[src/rtl/alu_pkg.sv]
// Shared ALU definitions: default datapath width and the layout of the packed status word.
package alu_pkg;

   localparam int unsigned XLEN   = 32;
   localparam int unsigned FLAG_W = 4;

   localparam int unsigned FLAG_C = 0;
   localparam int unsigned FLAG_V = 1;
   localparam int unsigned FLAG_Z = 2;
   localparam int unsigned FLAG_N = 3;

   typedef logic [FLAG_W-1:0] flags_t;

   // A cleared result reads as zero, so only Z is set out of reset.
   localparam flags_t FLAGS_RST = flags_t'(1) << FLAG_Z;

endpackage

[src/rtl/cla4.sv]
// 4-bit carry-lookahead slice with explicit bit and block generate/propagate terms.
module cla4 (
   input  logic [3:0] a,
   input  logic [3:0] b,
   input  logic       cin,
   output logic [3:0] sum,
   output logic       cout,
   output logic       bg,
   output logic       bp
);

   logic [3:0] w_g;
   logic [3:0] w_p;
   logic [3:0] w_c;

   assign w_g = a & b;
   assign w_p = a ^ b;

   assign w_c[0] = cin;
   assign w_c[1] = w_g[0] | (w_p[0] & cin);
   assign w_c[2] = w_g[1] | (w_p[1] & w_g[0]) | (w_p[1] & w_p[0] & cin);
   assign w_c[3] = w_g[2] | (w_p[2] & w_g[1]) | (w_p[2] & w_p[1] & w_g[0])
                 | (w_p[2] & w_p[1] & w_p[0] & cin);

   assign bg = w_g[3] | (w_p[3] & w_g[2]) | (w_p[3] & w_p[2] & w_g[1])
             | (w_p[3] & w_p[2] & w_p[1] & w_g[0]);
   assign bp = &w_p;

   assign cout = bg | (bp & cin);
   assign sum  = w_p ^ w_c;

endmodule

[src/rtl/alu_add.sv]
// Registered WIDTH-bit adder built as a ripple of 4-bit CLA slices; sum and C/V/Z/N flags
// are captured together one clock after the operands.
module alu_add
   import alu_pkg::*;
#(
   parameter int unsigned WIDTH = XLEN
) (
   input  logic             clk,
   input  logic             rst_n,
   input  logic [WIDTH-1:0] rs1,
   input  logic [WIDTH-1:0] rs2,
   output logic [WIDTH-1:0] rd,
   output logic             carry,
   output logic             overflow,
   output logic             zero,
   output logic             negative
);

   localparam int unsigned NB = WIDTH / 4;

   logic [WIDTH-1:0] w_sum;
   logic [NB:0]      w_c;
   logic [NB-1:0]    w_bg;
   logic [NB-1:0]    w_bp;
   logic             w_unused_gp;
   flags_t           w_flags;

   logic [WIDTH-1:0] r_rd;
   flags_t           r_flags;

   assign w_c[0] = 1'b0;

   for (genvar i = 0; i < NB; i++) begin : g_cla
      cla4 u_cla4 (
         .a    (rs1[4*i +: 4]),
         .b    (rs2[4*i +: 4]),
         .cin  (w_c[i]),
         .sum  (w_sum[4*i +: 4]),
         .cout (w_c[i+1]),
         .bg   (w_bg[i]),
         .bp   (w_bp[i])
      );
   end

   // Block G/P are available for a future lookahead tier; the chain currently ripples on cout.
   assign w_unused_gp = ^{w_bg, w_bp};

   always_comb begin
      w_flags         = '0;
      w_flags[FLAG_C] = w_c[NB];
      w_flags[FLAG_V] = (rs1[WIDTH-1] == rs2[WIDTH-1]) && (w_sum[WIDTH-1] != rs1[WIDTH-1]);
      w_flags[FLAG_Z] = (w_sum == '0);
      w_flags[FLAG_N] = w_sum[WIDTH-1];
   end

   always_ff @(posedge clk or negedge rst_n) begin
      if (!rst_n) begin
         r_rd    <= '0;
         r_flags <= FLAGS_RST;
      end else begin
         r_rd    <= w_sum;
         r_flags <= w_flags;
      end
   end

   assign rd       = r_rd;
   assign carry    = r_flags[FLAG_C];
   assign overflow = r_flags[FLAG_V];
   assign zero     = r_flags[FLAG_Z];
   assign negative = r_flags[FLAG_N];

endmodule

[config.mk]
export PLATFORM = ihp-sg13g2
export DESIGN_NAME = alu_add
export DESIGN_NICKNAME = d
export VERILOG_FILES = /design/src/rtl/alu_pkg.sv /design/src/rtl/cla4.sv /design/src/rtl/alu_add.sv
export SDC_FILE = /design/constraint.sdc
export NUM_CORES = 1
export LEC_CHECK = 0
export ABC_AREA = 1
export BUFFER_PORTS_ARGS = -buffer_cell sg13g2_buf_2
export CORE_MARGIN = 30
export CORE_UTILIZATION = 45
export CTS_CLUSTER_SIZE = 6
export DETAILED_ROUTE_END_ITERATION = 8
export PLACE_DENSITY = 0.75
export SYNTH_ARGS = -nofsm -noshare
export SYNTH_HDL_FRONTEND = slang
export SYNTH_SLANG_ARGS = --single-unit
[constraint.sdc]
create_clock -name clk -period 4.3 [get_ports clk]
set_input_delay 1.075 -clock clk [delete_from_list [all_inputs] [get_ports clk]]
set_output_delay 1.075 -clock clk [all_outputs]
set_load 0.02 [all_outputs]
# After elaboration in Yosys (flattened, before gate mapping)
# Cells that the tools add are included.
totals:
  ff_bits: 36
  elab_cells: 227
  input_bits: 66
  out_inout_bits: 36
op_classes:
  n_bitwise: 214
  eq_ne: 2
  reduce_logical: 9
op_table:
  columns: ["cell", "n"]
  rows:
  - ["bitwise AND 1 bit", 114]
  - ["bitwise OR 1 bit", 76]
  - ["bitwise XOR 4 bit", 16]
  - ["bitwise AND 4 bit", 8]
  - ["logical NOT 32 bit", 1]
  - ["AND reduction 4 bit", 7]
  - ["== test 1 bit", 1]
  - ["logical AND 1 bit", 1]
  - ["inequality test 1 bit", 1]

# Depth between registers and ports, before layout
logic_depth:
  depth_word: 22
  mapped_depth: 48
  ltp_nobuf: 48

# By module
# Synthesis repeated with hierarchy kept, for this count alone.
hier_totals:
  hier_cells: 405
  hier_area_um2: 4915.2
by_module_without_submodules:
  columns: ["module", "seq_area_each_um2", "area_per_inst_um2", "instances", "cells_per_inst"]
  rows:
  - ["cla4", 0.0, 346.6, 8, 40]
  - ["alu_add", 1714.6, 2142.8, 1, 85]

# Worst setup path after synthesis
# Ideal clock, no wire load.
synth_timing:
  kind: "input -> register"
  start: "input port rs2[0]"
  end: "register r_flags[2]"
  arrival_ns: 3.583
  n_path_buf: 0
  path_slack_ns: 0.600
  setup_time_ns: 0.116
  t_required_ns: 4.184
  path_stages: 48
  cell_sequence: "nand2_2 o21ai_1 nand2_1 nand2_2 nand2_2 nand2_2 nand2_2 nand2_2 nand2_2 nand2_2 nand2_2 nand3_1 nand3_1 nand2_2 nand2_2 nand2_2 nand2_2 nand2_2 [12 not listed] nand3_1 nand2_2 nand2_2 nand2_2 nand2_2 nand2_2 nand2_2 nand3_1 nand3_1 nand2_2 nand3_1 nand2_2 nand2_2 nand2_2 nand2_2 nand2_2 nand2_2 nand2_1"
synth_between:
  elab_chain_len: 19
  elab_cells_between_ends: 71
  classes_between: "70 x bitwise; 1 x reduce/logical"
synth_lines:
  columns: ["element", "line_no", "rtl"]
  rows:
  - ["start: declaration", "alu_add.sv:11", "input logic [WIDTH-1:0] rs2,"]
  - ["bitwise AND 4 bit", "cla4.sv:16", "assign w_g = a & b;"]
  - ["bitwise AND 1 bit", "cla4.sv:26", "| (w_p[3] & w_p[2] & w_p[1] & w_g[0]);"]
  - ["bitwise OR 1 bit", "cla4.sv:26", null]
  - ["bitwise AND 1 bit", "cla4.sv:29", "assign cout = bg | (bp & cin);"]
  - ["bitwise OR 1 bit", "cla4.sv:29", null]
  - ["bitwise AND 1 bit", "cla4.sv:29", null]
  - ["bitwise OR 1 bit", "cla4.sv:29", null]
  - ["bitwise AND 1 bit", "cla4.sv:29", null]
  - ["[3 not listed]", null, null]
  - ["bitwise AND 1 bit", "cla4.sv:29", null]
  - ["bitwise OR 1 bit", "cla4.sv:29", null]
  - ["bitwise AND 1 bit", "cla4.sv:29", null]
  - ["bitwise OR 1 bit", "cla4.sv:29", null]
  - ["bitwise AND 1 bit (on tied branches)", "cla4.sv:20, cla4.sv:21, cla4.sv:23", null]
  - ["bitwise OR 1 bit (on tied branches)", "cla4.sv:20, cla4.sv:21, cla4.sv:23", null]
  - ["bitwise XOR 4 bit", "cla4.sv:30", "assign sum = w_p ^ w_c;"]
  - ["logical NOT 32 bit (*)", "alu_add.sv:52", "w_flags[FLAG_Z] = (w_sum == '0);"]
  - ["end signal: assignment", "alu_add.sv:62", "r_flags <= w_flags;"]
  - ["end: declaration", "alu_add.sv:29", "flags_t r_flags;"]
# Mark *: on every way between the ends. The rest lies on a longest branch, timed or not.

# Worst setup path after layout
# Same ends and word-level chain as after synthesis.

==> results.md <==
GRT:
- Global routing consumed, over all layers together, 4.95% of the routing resources.
- The total congestion overflow after global routing is 0.
- Entering global routing, the biggest net connects 9 pins.
- The initial antenna violation count is 0.
- The first global-routing pass estimated 12300 um of wire.
- The via count of the first global-routing pass is 1844.

Worst setup path:
- The nature of the critical path startpoint is an input pin.
- The cell type with the highest occurrence count on the critical path is sg13g2_nand2_2.
- The critical path is of the in -> reg type.
- The slowest stage of the critical path is the sg13g2_o21ai_1 cell.
- The largest driver fanout on the critical path is 4.
- The endpoint kind of the worst setup timing path is a flop.
- At the worst endpoint, the required time is 4410 ps.
- On the worst path, the slowest cell contributes a delay of 140 ps.
- The arrival time at the worst endpoint is 4000 ps.

Synth:
- The mean cell area of the mapped netlist is 15.1 sq um.
- After synthesis, the cell types taking the most area are sg13g2_dfrbpq_1 (44%), sg13g2_xor2_1 (13%), sg13g2_nand2_2 (11%), sg13g2_nand2_1 (11%), sg13g2_xnor2_1 (4.1%).
- Summing the sequential cell areas from Yosys gives 44.1% of the chip area.
- The area share of the leading cell type in the synthesized netlist is 44.1%.
- The total of flip-flops plus latches after synthesis is 35.
- The mapped netlist covers 0.00389 sq mm.
- The count of warnings emitted by yosys is 1.
- The count of different cell masters after synthesis is 19.
- Synthesis produced a netlist with a net count of 324.
- The cell type with the largest total area after synthesis is sg13g2_dfrbpq_1.
- The number of instances in the synthesized netlist is 258.

Clock tree:
- Once the clock tree was built, the resizer swapped 0 gates to a different size.
- After clock tree synthesis, the clock-pin slew on the worst setup and hold paths is 40 ps.
- The number of buffers added for setup after CTS is 0.
- The total CTS buffers is 9.
- The maximum root-to-sink buffer count is 2.
- TritonCTS built the clock tree.
- The number of hold buffers added after CTS was 0.
- The number of sinks handled by clock tree synthesis is 35.
- The clock root buffer master is sg13g2_buf_4.
- The H-tree generated during clock tree synthesis spans 3 levels.

Die:
- The initial utilization of the core area, before any placement, comes to 46.2%.
- The floorplan core area is 0.00840 sq mm.
- The tap cell count is 0.
- From left edge to right edge, the die measures 153 um.
- The die outline area is 0.0234 sq mm.
- The vertical extent of the die is 153 um.
- In this run the count of I/O pins placed on the die edge is 102.
- The floorplan has 24 rows.

Final layout:
- Leaving out fill and tap cells, the most frequent cell in the layout is sg13g2_buf_2.
- After the flow finishes, the layout carries non-filler instances totaling 376.
- 0 antenna diodes ended up in the layout.
- Compared with the post-synthesis result, the final layout area differs by 28.2%.
- The fraction of final layout cells sized beyond drive strength 1 is 41.5%.
- The count of fill cells added during filler insertion is 486.
- Leaving out fill and tap cells, the most frequent cells in the layout are sg13g2_buf_2 (101), sg13g2_nand2_1 (57), sg13g2_nand2_2 (40), sg13g2_dfrbpq_1 (35), sg13g2_xor2_1 (34).
- The net count of the finished layout is 439.

Drt:
- Summed over all layers, the routed wires come to 8400 um.
- The pre-antenna-repair detailed-routing pass consisted of 4 iterations.
- The number of remaining DRC errors is 0.
- For this block, the initial DRC count from the detailed router was 68.
- For this block, the via count after detailed routing is 1837.
- The count of nets left with antenna violations once routing finished came out at 0.
- Using the TritonRoute via totals, the vias-per-cell ratio works out to 4.89.
- Dividing the detail-routed wire length by the instance count gives 22.3 um.

Timing:
- The achievable clock frequency is 0.257 GHz.
- In this run the tightest slew margin relative to its limit is 91.7%.
- The clock period minus worst slack is 3890 ps.
- The summed negative setup slack over all endpoints is 0 ps.
- Setup violations remaining at the end of the flow were counted as 0.
- The transition at the pin with the smallest max-transition slack is 209 ps.
- Setup repair after global routing left no endpoint under its margin.
- The final number of hold-violating endpoints is 0.
- The number of max-fanout violations in the final report came to 0.
- The final count of pins violating max slew came to 0.
- Of the available clock period, the critical path in the final layout requires 90.4%.

Placement:
- The count of placed standard cells including taps is 362.
- In this run the tool buffered the top-level ports with 101 buffer cells.
- At the end of routability-driven placement, the weighted congestion stood at 0.536.
- Detailed placement ended at an HPWL of 7500 um.

Flow run:
- The count of maximum capacitance violations is 0.

Pwr:
- The leakage power is 241 nW.
- Power spread over the standard cell area amounts to 177 mW/mm^2.
- VDD sags by at most 2660 uV.

Worst hold path:
- The worst hold path passes through 2 cells.
- The origin of the worst min-delay path is rs2[0].
- The worst-case hold path end point is rd[0]$_DFF_PN0_.
- The class of the worst hold path is in -> reg.

Status:
- The flow ran to the end, and the final reports show no timing, DRC or antenna violations.
[kinds of logic (layout without fill, tap and decap cells)]
group           Yosys count  after routing  synth area share (%)
simple gates            142            142                  32.9
xor+xnor                 45             45                  16.8
flops                    35             35                  44.1
buf+inv                  24            142                  3.41
compound gates           12             12                  2.80
[area by class of cell]
class | instances | area, sq um | share of cell area (%)
clock inverter | 5 | 27.2 | 0.546
inverter | 23 | 125 | 2.51
clock buffer | 9 | 131 | 2.62
timing repair buffer | 105 | 945 | 19.0
sequential | 35 | 1710 | 34.4
multi-input combinational | 199 | 2040 | 40.9
[Yosys cell counts, drive strengths merged]
cell,n
xor2,34
nand2b,3
nand2,97
nor2,8
a21oi,4
nor2b,5
xnor2,11
or2,11
buf,1
inv,23
dfrbpq,35
nand3b,1
nand3,11
or4,2
o21ai,8
nor4,4
[flip-flops by register name, summed over array words and instances (netlist names)]
signal,cells
r_flags,4
rd,31
[worst max path at each step]
stage / end / from
2_1_floorplan: r_flags[2]$_DFF_PN1_ / rs2[0]
3_3_place_gp: r_flags[2]$_DFF_PN1_ / rs2[0]
3_5_place_dp: r_flags[2]$_DFF_PN1_ / rs2[0]
4_1_cts: r_flags[2]$_DFF_PN1_ / rs2[0]
5_1_grt: r_flags[2]$_DFF_PN1_ / rs2[0]
6_report: r_flags[2]$_DFF_PN1_ / rs2[0]
[where the power goes]
group	internal, W	switching (W)
Combinational	0.0000915	0.000126
Sequential	0.000505	0.00000782
Clock	0.0000799	0.0000713
[metrics by stage]
step / util (%) / total power (W) / cell area (sq um) / worst slack [ps] / hold slack, ps
3_3_place_gp: 57.4 / 0.000734 / 4820 / 319 / 1260
2_1_floorplan: - / 0.000643 / 3890 / 600 / 1160
3_5_place_dp: 57.4 / 0.000738 / 4820 / 178 / 1260
6_report: 59.3 / 0.000881 / 4980 / 413 / 1030
5_1_grt: 59.3 / 0.000922 / 4980 / 57.6 / 1020
4_1_cts: 59.3 / 0.000891 / 4980 / 413 / 1020
[per-layer routing]
| metal | vias to the layer above | routed length [um] | track usage, % |
|---|---|---|---|
| Metal4 | 0 | 73 | 0 |
| Metal3 | 20 | 3260 | 7.13 |
| Metal2 | 762 | 5060 | 13.4 |
| Metal1 | 1055 | - | - |
| Metal5 | - | 0 | 0 |
[critical path, delay by kind of cell]
kind            cells  cell delay [ps]
compound gates      1              140
buf+inv             1               70
simple gates       47             2730
Power figures use the tool's default switching activity.
